The PDK used here is ASAP7 with modified .lib files: the timing, capacitance and power values were changed, while the .lef, .gds and wire RC files are unchanged. All results below are for the modified .lib, and differ from what the original PDK gives.

===== src/rtl/press_gen.sv =====
// press_gen: turns single-cycle request pulses into emulated button presses.
//
// Each accepted request drives `bo` high for PRESS_LEN cycles, then holds it
// low for at least GAP_LEN cycles. Requests that arrive while a press or gap
// is in progress are queued in a saturating counter. A request that finds the
// queue full is dropped, and the sticky `ovf` flag is set.
//
// Optional feature, selected by the macro PRESS_GEN_CNT_EN:
//   When it is defined, the module adds the 8-bit `press_cnt` output. This
//   counter increments on every entry into PRESS and wraps from 255 to 0.
//
// Ports:
//   clk       in   system clock, rising edge
//   rst       in   synchronous, active-high reset
//   pi        in   request pulse; each cycle sampled high is one request
//   bo        out  emulated button level (registered)
//   busy      out  high while a press/gap is active or requests are queued
//   pend      out  number of queued requests
//   ovf       out  sticky overflow flag; set when a request is dropped
//   press_cnt out  presses started, mod 256 (PRESS_GEN_CNT_EN only)
module press_gen #(
    parameter int unsigned PRESS_LEN = 4,
    parameter int unsigned GAP_LEN   = 2,
    parameter int unsigned PEND_MAX  = 3,
    parameter int unsigned PEND_W    = 2,
    parameter int unsigned CNT_W     = 8
) (
    input  logic              clk,
    input  logic              rst,
    input  logic              pi,
    output logic              bo,
    output logic              busy,
    output logic [PEND_W-1:0] pend,
    output logic              ovf
`ifdef PRESS_GEN_CNT_EN
    ,
    output logic [7:0]        press_cnt
`endif
);

    typedef enum logic [1:0] {
        StIdle,
        StPress,
        StGap
    } state_e;

    localparam logic [CNT_W-1:0]  PressLoad = CNT_W'(PRESS_LEN - 1);
    localparam logic [CNT_W-1:0]  GapLoad   = CNT_W'(GAP_LEN - 1);
    localparam logic [PEND_W-1:0] PendMax   = PEND_W'(PEND_MAX);

    state_e              state_q, state_d;
    logic [CNT_W-1:0]    cnt_q, cnt_d;
    logic [PEND_W-1:0]   pend_q, pend_d;
    logic                ovf_q, ovf_d;
    logic                bo_q, bo_d;
    logic                enter_press;

    // Next-state and countdown logic
    always_comb begin
        state_d     = state_q;
        cnt_d       = cnt_q;
        enter_press = 1'b0;
        unique case (state_q)
            StIdle: begin
                if (pi) begin
                    state_d     = StPress;
                    cnt_d       = PressLoad;
                    enter_press = 1'b1;
                end
            end
            StPress: begin
                if (cnt_q != '0) begin
                    cnt_d = cnt_q - CNT_W'(1);
                end else begin
                    state_d = StGap;
                    cnt_d   = GapLoad;
                end
            end
            StGap: begin
                if (cnt_q != '0) begin
                    cnt_d = cnt_q - CNT_W'(1);
                end else if ((pend_q != '0) || pi) begin
                    state_d     = StPress;
                    cnt_d       = PressLoad;
                    enter_press = 1'b1;
                end else begin
                    state_d = StIdle;
                end
            end
            default: begin
                state_d = StIdle;
                cnt_d   = '0;
            end
        endcase
    end

    // Request accounting. A request that coincides with a press start is
    // consumed in the same edge, so the queue depth stays unchanged. A press
    // start without a new request occurs only from GAP with pend != 0, so
    // the decrement cannot underflow.
    always_comb begin
        pend_d = pend_q;
        ovf_d  = ovf_q;
        if (pi && !enter_press) begin
            if (pend_q < PendMax) begin
                pend_d = pend_q + PEND_W'(1);
            end else begin
                ovf_d = 1'b1;
            end
        end else if (!pi && enter_press) begin
            pend_d = pend_q - PEND_W'(1);
        end
    end

    // bo is registered from the next state so that it tracks PRESS exactly
    assign bo_d = (state_d == StPress);

    always_ff @(posedge clk) begin
        if (rst) begin
            state_q <= StIdle;
            cnt_q   <= '0;
            pend_q  <= '0;
            ovf_q   <= 1'b0;
            bo_q    <= 1'b0;
        end else begin
            state_q <= state_d;
            cnt_q   <= cnt_d;
            pend_q  <= pend_d;
            ovf_q   <= ovf_d;
            bo_q    <= bo_d;
        end
    end

`ifdef PRESS_GEN_CNT_EN
    logic [7:0] press_cnt_q, press_cnt_d;

    always_comb begin
        press_cnt_d = press_cnt_q;
        if (enter_press) begin
            press_cnt_d = press_cnt_q + 8'd1;
        end
    end

    always_ff @(posedge clk) begin
        if (rst) begin
            press_cnt_q <= 8'd0;
        end else begin
            press_cnt_q <= press_cnt_d;
        end
    end

    assign press_cnt = press_cnt_q;
`endif

    assign bo   = bo_q;
    assign pend = pend_q;
    assign ovf  = ovf_q;
    assign busy = (state_q != StIdle) || (pend_q != '0);

endmodule


===== config.mk =====
export PLATFORM = asap7
export DESIGN_NAME = press_gen
export DESIGN_NICKNAME = d
export VERILOG_FILES = /design/src/rtl/press_gen.sv
export SDC_FILE = /design/constraint.sdc
export NUM_CORES = 1
export LEC_CHECK = 0
export BUFFER_PORTS_ARGS = -buffer_cell BUFx2_ASAP7_75t_R
export CORE_MARGIN = 0.5
export CORE_UTILIZATION = 55
export CORNER = TC
export CTS_CLUSTER_DIAMETER = 5
export CTS_CLUSTER_SIZE = 30
export DETAILED_ROUTE_END_ITERATION = 8
export GPL_TIMING_DRIVEN = 0
export PLACE_DENSITY = 0.73
export SLEW_MARGIN = 20
export SYNTH_ARGS = -nofsm -noshare
export SYNTH_HDL_FRONTEND = slang
export SYNTH_SLANG_ARGS = --single-unit
export TC_NLDM_LIB_FILES = /design/modified/asap7sc7p5t_AO_RVT_TT_nldm_211120.lib /design/modified/asap7sc7p5t_INVBUF_RVT_TT_nldm_220122.lib /design/modified/asap7sc7p5t_OA_RVT_TT_nldm_211120.lib /design/modified/asap7sc7p5t_SIMPLE_RVT_TT_nldm_211120.lib /design/modified/asap7sc7p5t_SEQ_RVT_TT_nldm_220123.lib
export TNS_END_PERCENT = 10

===== constraint.sdc =====
# times in ps, capacitances in fF
create_clock -name clk -period 310 [get_ports clk]
set_input_delay 46.5 -clock clk [delete_from_list [all_inputs] [get_ports clk]]
set_output_delay 46.5 -clock clk [all_outputs]
set_load 2 [all_outputs]

===== asap7_excerpts/config.mk =====
# From asap7/config.mk (excerpt)
# The design's config.mk overrides what is set with ?=.
export DONT_USE_CELLS          = *x1p*_ASAP7* *xp*_ASAP7*
export DONT_USE_CELLS          += SDF* ICG*
export PLACE_DENSITY ?= 0.60
export MIN_ROUTING_LAYER       ?= M2
export MIN_CLK_ROUTING_LAYER   ?= M4
export MAX_ROUTING_LAYER       ?= M7

===== asap7_excerpts/tech.lef =====
# From asap7/lef/asap7_tech_1x_201209.lef (excerpt)
LAYER M2
  TYPE ROUTING ;
  DIRECTION HORIZONTAL ;
  WIDTH 0.018 ;
  PITCH 0.045 0.036 ;
END M2
LAYER M3
  TYPE ROUTING ;
  DIRECTION VERTICAL ;
  PITCH 0.036 ;
  WIDTH 0.018 ;
END M3
LAYER M4
  TYPE ROUTING ;
  DIRECTION HORIZONTAL ;
  PITCH 0.048 ;
  WIDTH 0.024 ;
END M4
LAYER M5
  TYPE ROUTING ;
  DIRECTION VERTICAL ;
  PITCH 0.048 ;
  WIDTH 0.024 ;
END M5
LAYER M6
  TYPE ROUTING ;
  DIRECTION HORIZONTAL ;
  PITCH 0.064 ;
  WIDTH 0.032 ;
END M6
LAYER M7
  TYPE ROUTING ;
  DIRECTION VERTICAL ;
  PITCH 0.064 ;
  WIDTH 0.032 ;
  TYPE ROUTING ;
  DIRECTION VERTICAL ;
END M7
# From asap7/lef/asap7sc7p5t_28_R_1x_220121a.lef (excerpt)
SITE asap7sc7p5t
  CLASS CORE ;
  SIZE 0.054 BY 0.270 ;
END asap7sc7p5t

===== asap7_excerpts/setRC.tcl =====
# From asap7/setRC.tcl (excerpt)
# Resistance in kohm and capacitance in fF, per um of wire. Final timing uses extracted values instead.
set_layer_rc -layer M2 -resistance 4.62311E-02 -capacitance 1.84542E-01
set_layer_rc -layer M3 -resistance 3.63251E-02 -capacitance 1.53955E-01
set_layer_rc -layer M4 -resistance 2.03083E-02 -capacitance 1.89434E-01
set_layer_rc -layer M5 -resistance 1.93005E-02 -capacitance 1.71593E-01
set_layer_rc -layer M6 -resistance 1.18619E-02 -capacitance 1.76146E-01
set_layer_rc -layer M7 -resistance 1.25311E-02 -capacitance 1.47030E-01
set_wire_rc -signal -resistance 3.23151E-02 -capacitance 1.73323E-01
set_wire_rc -clock -resistance 5.13971E-02 -capacitance 1.44549E-01

===== asap7_excerpts/modified/cells.lib =====
/* modified .lib (not the original values) */
/* An excerpt, not the whole library; the values are the modified ones that the flow read. Cells:
   for some kinds of gate, the type with the most instances after synthesis of run 1. Some cells of
   the worst setup path after layout of run 1 are included. Some of that path's arcs have their
   delay table, with only the index points near the path's slews and loads. Where several tables fit
   an arc's edges, the slowest sets its delay; tables that set no delay on this path are left out.
   The other tables are samples, cut to their first index points. Units and nominal conditions, the
   same in each file, are given once. Everything else is left out. */
/* /design/modified/asap7sc7p5t_AO_RVT_TT_nldm_211120.lib (modified) */
library (asap7sc7p5t_AO_RVT_TT_nldm_211120) {
  delay_model : table_lookup;
  capacitive_load_unit (1,ff);
  leakage_power_unit : "1pW";
  time_unit : "1ps";
  voltage_unit : "1V";
  input_threshold_pct_fall : 50;
  input_threshold_pct_rise : 50;
  nom_voltage : 0.7;
  output_threshold_pct_fall : 50;
  output_threshold_pct_rise : 50;
  slew_lower_threshold_pct_fall : 10;
  slew_lower_threshold_pct_rise : 10;
  slew_upper_threshold_pct_fall : 90;
  slew_upper_threshold_pct_rise : 90;
  lu_table_template (delay_template_7x7_x1) {
    variable_1 : input_net_transition;
    variable_2 : total_output_net_capacitance;
  }
  cell (AO21x1_ASAP7_75t_R) {
    area : 0.08748;
    leakage_power () {
      value : 265.719;
    }
    pin (Y) {
      direction : output;
      function : "(A1 * A2) + (B)";
      max_capacitance : 46.08;
      timing () {
        related_pin : "A1";
        timing_sense : positive_unate;
        timing_type : combinational;
        cell_rise (delay_template_7x7_x1) {
          index_1 ("5, 10");
          index_2 ("0.72, 1.44, 2.88");
          values ( \
            "12.1165, 14.4947, 18.816", \
            "12.9216, 15.2986, 19.616" \
          );
        }
      }
    }
    pin (A1) {
      direction : input;
      capacitance : 0.544905;
    }
    pin (A2) {
      direction : input;
      capacitance : 0.55862;
    }
    pin (B) {
      direction : input;
      capacitance : 0.559322;
    }
  }
}
/* /design/modified/asap7sc7p5t_INVBUF_RVT_TT_nldm_220122.lib (modified) */
library (asap7sc7p5t_INVBUF_RVT_TT_nldm_211120) {
  lu_table_template (delay_template_7x7_x1) {
    variable_1 : input_net_transition;
    variable_2 : total_output_net_capacitance;
  }
  cell (BUFx6f_ASAP7_75t_R) {
    area : 0.1458;
    leakage_power () {
      value : 724.411;
    }
    pin (Y) {
      direction : output;
      function : "A";
      max_capacitance : 184.32;
      timing () {
        related_pin : "A";
        timing_sense : positive_unate;
        timing_type : combinational;
        cell_rise (delay_template_7x7_x1) {
          index_1 ("5, 10, 20, 40");
          index_2 ("2.88, 5.76, 11.52, 23.04");
          values ( \
            "10.7229, 12.4906, 15.5949, 21.3964", \
            "11.9865, 13.7506, 16.8593, 22.6604", \
            "14.3996, 16.1565, 19.2524, 25.0482", \
            "18.0385, 19.8492, 22.9791, 28.8039" \
          );
        }
      }
    }
    pin (A) {
      direction : input;
      capacitance : 1.14273;
    }
  }
  cell (INVx1_ASAP7_75t_R) {
    area : 0.04374;
    leakage_power () {
      value : 120.735;
    }
    pin (Y) {
      direction : output;
      function : "!A";
      max_capacitance : 46.08;
      timing () {
        related_pin : "A";
        timing_sense : negative_unate;
        timing_type : combinational;
        cell_rise (delay_template_7x7_x1) {
          index_1 ("5, 10, 20");
          index_2 ("0.72, 1.44");
          values ( \
            "6.69994, 9.54601", \
            "8.43838, 11.2674", \
            "11.2454, 14.8105" \
          );
        }
      }
    }
    pin (A) {
      direction : input;
      capacitance : 0.582732;
    }
  }
}
/* /design/modified/asap7sc7p5t_OA_RVT_TT_nldm_211120.lib (modified) */
library (asap7sc7p5t_OA_RVT_TT_nldm_211120) {
  lu_table_template (delay_template_7x7_x1) {
    variable_1 : input_net_transition;
    variable_2 : total_output_net_capacitance;
  }
  power_lut_template (power_template_7x7_x1) {
    variable_1 : input_transition_time;
    variable_2 : total_output_net_capacitance;
  }
  cell (OA211x2_ASAP7_75t_R) {
    area : 0.11664;
    pin (Y) {
      direction : output;
      function : "(A1 * B * C) + (A2 * B * C)";
      max_capacitance : 92.16;
      timing () {
        related_pin : "B";
        timing_sense : positive_unate;
        timing_type : combinational;
        when : "(A1 * !A2 * C)";
        cell_rise (delay_template_7x7_x1) {
          index_1 ("5, 10, 20");
          index_2 ("1.44, 2.88, 5.76");
          values ( \
            "15.8603, 18.3066, 22.3886", \
            "16.6142, 19.0579, 23.1422", \
            "18.0253, 20.4679, 24.5481" \
          );
        }
      }
    }
    pin (A1) {
      direction : input;
      capacitance : 0.449045;
    }
    pin (A2) {
      direction : input;
      capacitance : 0.475555;
    }
    pin (B) {
      direction : input;
      capacitance : 0.362307;
    }
    pin (C) {
      direction : input;
      capacitance : 0.372098;
    }
  }
  cell (OA21x2_ASAP7_75t_R) {
    area : 0.10206;
    leakage_power () {
      value : 348.531;
    }
    pin (Y) {
      direction : output;
      function : "(A1 * B) + (A2 * B)";
      max_capacitance : 92.16;
      internal_power () {
        related_pin : "B";
        when : "(!A1 * A2)";
        rise_power (power_template_7x7_x1) {
          index_1 ("5, 10, 20");
          index_2 ("1.44, 2.88, 5.76");
          values ( \
            "0.139022, 0.14574, 0.152556", \
            "0.136058, 0.142574, 0.149564", \
            "0.132709, 0.135725, 0.143317" \
          );
        }
      }
    }
    pin (A1) {
      direction : input;
      capacitance : 0.510309;
    }
    pin (A2) {
      direction : input;
      capacitance : 0.5381;
    }
    pin (B) {
      direction : input;
      capacitance : 0.526842;
    }
  }
}
/* /design/modified/asap7sc7p5t_SIMPLE_RVT_TT_nldm_211120.lib (modified) */
library (asap7sc7p5t_SIMPLE_RVT_TT_nldm_211120) {
  lu_table_template (delay_template_7x7_x1) {
    variable_1 : input_net_transition;
    variable_2 : total_output_net_capacitance;
  }
  power_lut_template (power_template_7x7_x1) {
    variable_1 : input_transition_time;
    variable_2 : total_output_net_capacitance;
  }
  cell (AND2x2_ASAP7_75t_R) {
    area : 0.08748;
    leakage_power () {
      value : 271.113;
    }
    pin (Y) {
      direction : output;
      function : "(A * B)";
      max_capacitance : 92.16;
      internal_power () {
        related_pin : "B";
        rise_power (power_template_7x7_x1) {
          index_1 ("5, 10, 20");
          index_2 ("1.44, 2.88");
          values ( \
            "0.131323, 0.137268", \
            "0.128786, 0.134666", \
            "0.124217, 0.12763" \
          );
        }
      }
    }
    pin (A) {
      direction : input;
      capacitance : 0.473659;
    }
    pin (B) {
      direction : input;
      capacitance : 0.515796;
    }
  }
  cell (AND4x2_ASAP7_75t_R) {
    area : 0.11664;
    pin (Y) {
      direction : output;
      function : "(A * B * C * D)";
      max_capacitance : 92.16;
      timing () {
        related_pin : "C";
        timing_sense : positive_unate;
        timing_type : combinational;
        cell_rise (delay_template_7x7_x1) {
          index_1 ("5, 10");
          index_2 ("1.44, 2.88, 5.76");
          values ( \
            "29.7146, 33.6991, 40.149", \
            "30.625, 34.5963, 41.045" \
          );
        }
      }
      timing () {
        related_pin : "D";
        timing_sense : positive_unate;
        timing_type : combinational;
        cell_rise (delay_template_7x7_x1) {
          index_1 ("5, 10, 20");
          index_2 ("2.88, 5.76, 11.52");
          values ( \
            "34.0855, 40.5234, 51.4958", \
            "34.8823, 41.3218, 52.29", \
            "36.2177, 42.6604, 53.6011" \
          );
        }
      }
    }
    pin (A) {
      direction : input;
      capacitance : 0.58222;
    }
    pin (B) {
      direction : input;
      capacitance : 0.540132;
    }
    pin (C) {
      direction : input;
      capacitance : 0.537709;
    }
    pin (D) {
      direction : input;
      capacitance : 0.5545;
    }
  }
  cell (NAND2x1_ASAP7_75t_R) {
    area : 0.08748;
    leakage_power () {
      value : 135.941;
    }
    pin (Y) {
      direction : output;
      function : "(!A) + (!B)";
      max_capacitance : 46.08;
      timing () {
        related_pin : "A";
        timing_sense : negative_unate;
        timing_type : combinational;
        cell_rise (delay_template_7x7_x1) {
          index_1 ("5, 10, 20");
          index_2 ("0.72, 1.44");
          values ( \
            "7.47151, 9.60574", \
            "8.7066, 10.9109", \
            "11.3405, 13.5032" \
          );
        }
      }
    }
    pin (A) {
      direction : input;
      capacitance : 0.990183;
    }
    pin (B) {
      direction : input;
      capacitance : 0.990331;
    }
  }
  cell (NOR2x1_ASAP7_75t_R) {
    area : 0.08748;
    leakage_power () {
      value : 125.556;
    }
    pin (Y) {
      direction : output;
      function : "(!A * !B)";
      max_capacitance : 46.08;
      timing () {
        related_pin : "A";
        timing_sense : negative_unate;
        timing_type : combinational;
        cell_rise (delay_template_7x7_x1) {
          index_1 ("5, 10");
          index_2 ("0.72, 1.44, 2.88");
          values ( \
            "6.07748, 7.91469, 11.534", \
            "7.06208, 8.91379, 12.5519" \
          );
        }
      }
    }
    pin (A) {
      direction : input;
      capacitance : 0.700952;
    }
    pin (B) {
      direction : input;
      capacitance : 0.712026;
    }
  }
  cell (OR2x2_ASAP7_75t_R) {
    area : 0.08748;
    leakage_power () {
      value : 190.736;
    }
    pin (Y) {
      direction : output;
      function : "(A) + (B)";
      max_capacitance : 92.16;
    }
    pin (A) {
      direction : input;
      capacitance : 0.491515;
    }
    pin (B) {
      direction : input;
      capacitance : 0.505141;
    }
  }
  cell (OR3x1_ASAP7_75t_R) {
    area : 0.08748;
    pin (Y) {
      direction : output;
      function : "(A) + (B) + (C)";
      max_capacitance : 46.08;
      timing () {
        related_pin : "C";
        timing_sense : positive_unate;
        timing_type : combinational;
        cell_rise (delay_template_7x7_x1) {
          index_1 ("10, 20");
          index_2 ("0.72, 1.44");
          values ( \
            "11.2097, 13.4113", \
            "13.4072, 15.5779" \
          );
        }
      }
    }
    pin (A) {
      direction : input;
      capacitance : 0.573764;
    }
    pin (B) {
      direction : input;
      capacitance : 0.53647;
    }
    pin (C) {
      direction : input;
      capacitance : 0.536748;
    }
  }
  cell (XNOR2x2_ASAP7_75t_R) {
    area : 0.16038;
    leakage_power () {
      value : 560.593;
    }
    pin (Y) {
      direction : output;
      function : "(A * B) + (!A * !B)";
      max_capacitance : 92.16;
      timing () {
        related_pin : "A";
        timing_sense : positive_unate;
        timing_type : combinational;
        when : "B";
        cell_rise (delay_template_7x7_x1) {
          index_1 ("5, 10");
          index_2 ("1.44, 2.88, 5.76");
          values ( \
            "14.9705, 17.4971, 21.8358", \
            "15.7599, 18.286, 22.6257" \
          );
        }
      }
    }
    pin (A) {
      direction : input;
      capacitance : 0.739218;
    }
    pin (B) {
      direction : input;
      capacitance : 0.714664;
    }
  }
}
/* /design/modified/asap7sc7p5t_SEQ_RVT_TT_nldm_220123.lib (modified) */
library (asap7sc7p5t_SEQ_RVT_TT_nldm_220123) {
  lu_table_template (delay_template_7x7) {
    variable_1 : input_net_transition;
    variable_2 : total_output_net_capacitance;
  }
  power_lut_template (passive_power_template_7x1) {
    variable_1 : input_transition_time;
  }
  cell (DFFHQNx1_ASAP7_75t_R) {
    area : 0.2916;
    leakage_power () {
      value : 576.64;
    }
    pin (QN) {
      direction : output;
      function : "IQN";
      max_capacitance : 46.08;
      timing () {
        related_pin : "CLK";
        timing_sense : non_unate;
        timing_type : rising_edge;
        cell_rise (delay_template_7x7) {
          index_1 ("10, 20");
          index_2 ("0.72, 1.44");
          values ( \
            "34.0279, 37.4428", \
            "36.3087, 39.7246" \
          );
        }
      }
    }
    pin (CLK) {
      direction : input;
      capacitance : 0.469989;
      internal_power () {
        when : "(!D * !QN)";
        fall_power (passive_power_template_7x1) {
          index_1 ("5, 10, 20");
          values ( \
            "0.390209, 0.387875, 0.383864" \
          );
        }
      }
    }
    pin (D) {
      direction : input;
      capacitance : 0.553234;
    }
    ff (IQN,IQNN) {
      clocked_on : "CLK";
      next_state : "!D";
    }
  }
}

# results with the modified .lib
* Cells and area after synthesis of run 1, for the excerpt's cell types
Cells by type:
- DFFHQNx1 | number 13, total area 3.791 um^2
- OA21x2 | number 10, total area 1.021 um^2
- INVx1 | number 9, total area 0.394 um^2
- AND2x2 | number 8, total area 0.700 um^2
- OA211x2 | number 7, total area 0.816 um^2
- AO21x1 | number 6, total area 0.525 um^2
- NAND2x1 | number 5, total area 0.437 um^2
- NOR2x1 | number 4, total area 0.350 um^2
- BUFx6f | number 3, total area 0.437 um^2
- AND4x2 | number 3, total area 0.350 um^2
- XNOR2x2 | number 2, total area 0.321 um^2
- OR2x2 | number 2, total area 0.175 um^2
- OR3x1 | number 1, total area 0.087 um^2
- other types (10) | number 16, total area 1.735 um^2
- total | number 89, total area 11.139 um^2

* Worst setup path after layout of run 1, arc by arc
With extracted wires. A load is pins plus wire; the timer also models wire resistance, so a delay can differ from the table's value at that load.
Start of the path: kind flip-flop to flip-flop, clock arrival at the launching flip-flop 29.4 ps
Arc by arc:
- DFFHQNx1 | timing arc CLK to QN, edges rise to rise, input wire delay 0.0 ps, input slew 17.0 ps, fanout 1, load 1.24 fF, cell delay 38.0 ps
- BUFx6f | timing arc A to Y, edges rise to rise, input wire delay 0.1 ps, input slew 15.9 ps, fanout 9, load 6.80 fF, cell delay 15.3 ps
- AND4x2 | timing arc D to Y, edges rise to rise, input wire delay 1.1 ps, input slew 11.5 ps, fanout 4, load 3.14 fF, cell delay 35.6 ps
- AND2x4 | timing arc A to Y, edges rise to rise, input wire delay 0.2 ps, input slew 20.7 ps, fanout 3, load 2.03 fF, cell delay 18.1 ps
- AND4x2 | timing arc C to Y, edges rise to rise, input wire delay 0.2 ps, input slew 8.3 ps, fanout 3, load 2.60 fF, cell delay 33.5 ps
- OR3x1 | timing arc C to Y, edges rise to rise, input wire delay 0.1 ps, input slew 18.7 ps, fanout 1, load 0.41 fF, cell delay 12.2 ps
- OA211x2 | timing arc B to Y, edges rise to rise, input wire delay 0.0 ps, input slew 5.1 ps, fanout 1, load 1.31 fF, cell delay 15.6 ps
- BUFx6f | timing arc A to Y, edges rise to rise, input wire delay 0.1 ps, input slew 8.2 ps, fanout 1, load 0.58 fF, cell delay 10.1 ps
At the end point: arrival time 209.7 ps, required time 333.4 ps, path slack 123.7 ps

# results with the modified .lib
==> results.cfg, run 1 <==
[outcome]
outcome = completed

[floorplan]
die_w_um = 5.50
initial_core_util_pct = 58.2
die_h_um = 5.50
io_pins = 8
row_count = 16
dieArea_um2 = 30.3
core-area_um2 = 19.1

[power_and_ir_drop]
switching_power_uw = 104
seqPwrFrac_pct = 24.8
pwr-share-comb_pct = 63.7
powerDensity_mw_per_mm2 = 19700
p_sw_share_pct = 41.1
intPower_uw = 149
leakagePower_nw = 23.4
ir_drop_mv = 4.67
pwr-share-clk_pct = 11.5

[synth]
ys_types = 23
ys_warn_count = 1
seq_area_frac_synth_pct = 34.0
syn_inst = 89
syn_area_um2 = 11.1
ys_ff_latch = 13
syn_nets = 92
syn_area_per_cell_um2 = 0.125

[placed_design]
gp_congestion = 0.507
place_area_um2 = 12.6
port_buffers = 7
dp_slack_ps = 128
place_hpwl_um = 123

[sta]
fin_crit_sh_pct = 60.1
worst_slack_ps = 124
hold_slack_ps = 38.0
setup_violations = 0
timing.setup.tns_ps = 0
worstMarginPinSlew_ps = 41.9
relSlewSlack_pct = 86.9
drv_slew = 0
max_freq_ghz = 5.37
period_minus_slack_ps = 186
skew_ps = 2.16
rsz0062_at_grt = false
finalHoldViolCount = 0

[worst_setup_path]
critPathCaptureType = flop
slowest_delay_ps = 38
cp_max_fo = 9
path_depth = 7
cp.arrival_ps = 210
timing.critical_path.cells = BUFx6f, AND4x2, AND2x4, AND4x2, OR3x1, OA211x2, BUFx6f
startpoint = cnt_q[0]
worstPathBufferInverterCount = 2
cpMaxStageDelayCell = DFFHQNx1
crit_family = simple AND/OR/NAND/NOR gates
cp-start-kind = flop
reg2reg_depth = 7
critPathRequiredTime_ps = 333
critPathKind = flop to flop
timing.rr.start = cnt_q[0]

[detailed_routing]
ant_nets = 0
wl_um = 166
wl_m4_um = 9
drt_iter0_drc = 34
avgRoutedWirePerCell_um = 1.26
route.m3.wl_um = 79
vias = 773
first_pass_iters = 2
drc = 0
highest_layer = M5
wl_m2_um = 72
via_per_inst = 5.86

[grt]
grt_start_max_net_pins = 11
grt_pass1_wl_um = 290
grt_usage_pct = 7.98
grt_remaining_overflow = 0
grt_pass1_vias = 714

[cts]
cts_buffers = 3
insertion_delay_ps = 30
cts_tree = built
cts_resized = 0
htreeDepth = 1
cts.clk_slew.worst_paths_ps = 18
cts_hold_buf = 0
postCtsSetupRepairBufs = 0
cts-root-buf = BUFx2
cts.sink_count = 13
cts_buffer_depth = 2

[final_layout]
layout_common_cells = DFFHQNx1, BUFx2, OA21x2, INVx1, AND2x2
layout_commonest_cell = DFFHQNx1
fin_nets = 104
nFillCells = 121
antennaDiodeCount = 0
syn_to_final_growth_pct = 15.6
post-route-cell-area_um2 = 12.9
final_layout_size_suffix_gt1_share_pct = 49.0

[min_path]
holdCritPathClass = input pin to flop
hold_start = rst
hold_depth = 3

[run]
max-cap-violations = 0
==> area by class of cell <==
type                            instances  area (um^2)  area share (%)
Buffer                                  4        0.554            4.30
Clock buffer                            4        0.292            2.27
Inverter                               10        0.452            3.51
Multi-Input combinational cell         62         6.34            49.3
Sequential cell                        13         3.79            29.4
Tap cell                               32        0.933            7.25
Timing Repair Buffer                    7        0.510            3.96
==> sequential cells by signal, summed over array words and instances, names as in the netlist <==
register  cells
cnt_q         8
bo            1
state_q       1
pend          2
ovf           1
==> metal layers <==
metal | vias to the layer above | GRT usage, %
M5 | 0 | 3.81
M2 | 407 | 19.1
M6 | 0 | 0
M4 | 8 | 2.50
M1 | 330 | -
M3 | 28 | 14.2
M7 | - | 0
==> final timing paths <==
check / end / slack (ps)
max: pend[0] / 124
min: cnt_q[4] / 38
max reg2reg: pend[0] / 124
min reg2reg: cnt_q[7] / 48
==> kinds of logic after synthesis <==
kind of cell | Yosys count | synth area share, %
AO/OA/AOI/OAI | 28 | 26.4
buffers and inverters | 14 | 9.03
AND/OR/NAND/NOR | 32 | 27.6
flip-flops | 13 | 34.0
XOR/XNOR | 2 | 2.88
==> power by group through the flow <==
| stage | logic [mW] | registers [mW] | clock network, mW |
|---|---|---|---|
| floorplan | 0.144 | 0.0624 | 0 |
| global placement | 0.161 | 0.0638 | 0 |
| detailed placement | 0.162 | 0.0640 | 0 |
| CTS | 0.162 | 0.0627 | 0.0292 |
| global route | 0.170 | 0.0637 | 0.0309 |
| finish | 0.161 | 0.0628 | 0.0290 |
==> synth_stat cells <==
master / count / area share (%)
DFFHQNx1: 13 / 34
OA21x2: 10 / 9.2
INVx1: 9 / 3.5
AND2x2: 8 / 6.3
OA211x2: 7 / 7.3
AO21x1: 6 / 4.7
NAND2x1: 5 / 3.9
AND3x1: 4 / 3.1
AOI21x1: 4 / 4.2
NOR2x1: 4 / 3.1
AND4x2: 3 / 3.1
BUFx6f: 3 / 3.9
OR2x2: 2 / 1.6
XNOR2x2: 2 / 2.9
AND2x4: 1 / 1.3
AND4x1: 1 / 0.92
AND5x1: 1 / 1.0
AO32x1: 1 / 1.0
BUFx4f: 1 / 1.0
INVx2: 1 / 0.52
NAND3x1: 1 / 1.4
OR3x1: 1 / 0.79
OR4x1: 1 / 0.92
==> through the flow <==
| stage | power [mW] | utilization, % | cells |
|---|---|---|---|
| 2_1_floorplan | 0.206 | - | 89 |
| 3_3_place_gp | 0.225 | 65.8 | 128 |
| 3_5_place_dp | 0.226 | 65.8 | 128 |
| 4_1_cts | 0.254 | 67.3 | 132 |
| 5_1_grt | 0.264 | 67.3 | 132 |
| 6_report | 0.253 | 67.3 | 132 |
==> worst register-to-register path, stage delays in order, from the launching register on <==
cell and delay (ps):
DFFHQNx1 38, BUFx6f 15, AND4x2 37, AND2x4 18, AND4x2 34, OR3x1 12
OA211x2 16, BUFx6f 10
Power figures use the tool's default switching activity.
==> run 2: changes to the inputs <==
--- a/config.mk
+++ b/config.mk
@@ -7,13 +7,13 @@
 export LEC_CHECK = 0
 export BUFFER_PORTS_ARGS = -buffer_cell BUFx2_ASAP7_75t_R
 export CORE_MARGIN = 0.5
-export CORE_UTILIZATION = 55
+export CORE_UTILIZATION = 51
 export CORNER = TC
 export CTS_CLUSTER_DIAMETER = 5
 export CTS_CLUSTER_SIZE = 30
 export DETAILED_ROUTE_END_ITERATION = 8
 export GPL_TIMING_DRIVEN = 0
-export PLACE_DENSITY = 0.73
+export PLACE_DENSITY = 0.72
 export SLEW_MARGIN = 20
 export SYNTH_ARGS = -nofsm -noshare
 export SYNTH_HDL_FRONTEND = slang
==> constraint.sdc (replaced) <==
# times in ps, capacitances in fF
create_clock -name clk -period 150 [get_ports clk]
set_input_delay 22.5 -clock clk [delete_from_list [all_inputs] [get_ports clk]]
set_output_delay 22.5 -clock clk [all_outputs]
set_load 2 [all_outputs]
# results with the modified .lib
==> results.cfg, run 2 (synthesis results as in run 1) <==
[outcome]
outcome = finished with violations
violations = setup timing

[cts]
cts.clk_slew.worst_paths_ps = 18
cts_buffer_depth = 2
cts-root-buf = BUFx2
cts_tree = built
insertion_delay_ps = 30
cts_buffers = 3
cts.sink_count = 13
htreeDepth = 1

[floorplan]
dieArea_um2 = 32.2
initial_core_util_pct = 52.9
row_count = 17
io_pins = 8
die_h_um = 5.67
core-area_um2 = 21.1
die_w_um = 5.67

[power_and_ir_drop]
powerDensity_mw_per_mm2 = 41700
leakagePower_nw = 25.2
ir_drop_mv = 13.9
power_uw = 562

[grt]
grt_remaining_overflow = 0
grt_pass1_vias = 788
grt_usage_pct = 7.90
grt_start_max_net_pins = 11
grt_pass1_wl_um = 298

[worst_setup_path]
cp-start-kind = flop
critPathKind = flop to flop
cp.arrival_ps = 191
critPathRequiredTime_ps = 172
critPathCaptureType = flop
cp_max_fo = 5

[final_layout]
fin_nets = 108
layout_common_cells = DFFHQNx1, OA21x2, BUFx2, INVx1, AND2x2
nFillCells = 121
antennaDiodeCount = 0
fin_util_pct = 64.0
post-route-cell-area_um2 = 13.5
final_layout_size_suffix_gt1_share_pct = 52.9
stdcell_count = 138
largest_reg_flops = 8
top_register = cnt_q
layout_commonest_cell = DFFHQNx1
syn_to_final_growth_pct = 21.1

[placed_design]
dp_slack_ps = -32.2
placed_cells = 130
port_buffers = 7
place_area_um2 = 12.6
gp_congestion = 0.504
place_hpwl_um = 125

[sta]
setup_violations = 12
worst_slack_ps = -19.4
relSlewSlack_pct = 87.0
timing.setup.tns_ps = -138
drv_slew = 0
skew_ps = 1.82
finalHoldViolCount = 0
hold_slack_ps = 13.6
fin_crit_sh_pct = 113
worstMarginPinSlew_ps = 41.5
max_freq_ghz = 5.90
rsz0062_at_grt = true
period_minus_slack_ps = 169

[detailed_routing]
wl_m4_um = 8
avgRoutedWirePerCell_um = 1.26
wl_m2_um = 71
route.m3.wl_um = 90
wl_um = 174
ant_nets = 0
vias = 810
via_per_inst = 5.87
drt_iter0_drc = 7
drc = 0
first_pass_iters = 3

[min_path]
holdCritPathClass = input pin to flop

[run]
max-cap-violations = 0
[run 2: changes by cell type in the layout (fill, tap and decap cells not counted), sizes merged]
cell  previous run  this run
BUF             15        19
[run 2: metal layers]
| metal | up-vias | global-route usage (%) | share of wire, % |
|---|---|---|---|
| M6 | 0 | 0 | 0 |
| M3 | 32 | 15.9 | 52 |
| M5 | 0 | 3.57 | 1.7 |
| M4 | 7 | 1.59 | 4.6 |
| M2 | 433 | 17.6 | 41 |
| M1 | 338 | - | - |
| M7 | - | 0 | 0 |
[run 2: cell type report]
cell class | count | area, um^2 | area share, %
flip-flops and latches | 13 | 3.79 | 28.1
clock buffers | 4 | 0.292 | 2.16
plain buffers | 2 | 0.292 | 2.16
multi-input cells | 62 | 6.46 | 47.9
well taps | 34 | 0.991 | 7.35
repair buffers | 13 | 1.17 | 8.65
inverters | 10 | 0.496 | 3.68
[run 2: final timing paths]
kind,cells past startpoint,start,to,slack [ps]
max,5,cnt_q[1],pend[0],-19
min reg2reg,2,cnt_q[7],cnt_q[7],48
max reg2reg,5,cnt_q[1],pend[0],-19
min,3,rst,cnt_q[4],14
[run 2: worst max-delay path, stage by stage (launching register included)]
cell,delay [ps]
DFFHQNx1,46
AND4x2,39
AND2x4,18
AND4x2,31
OR3x1,12
OA211x2,15
[run 2: timing repair]
item | in CTS | in global routing
hold endpoints to repair | 0 | 0
hold buffers | 0 | 0
setup buffers | 5 | 1
pin swaps | 7 | 4
setup endpoints to repair | 13 | 14
gates resized for setup | 8 | 2
[run 2: report_power, final]
part / internal [mW] / total (mW) / switching, mW
Sequential: 0.105 / 0.130 / 0.0244
Combinational: 0.199 / 0.372 / 0.172
Clock: 0.0267 / 0.0605 / 0.0337
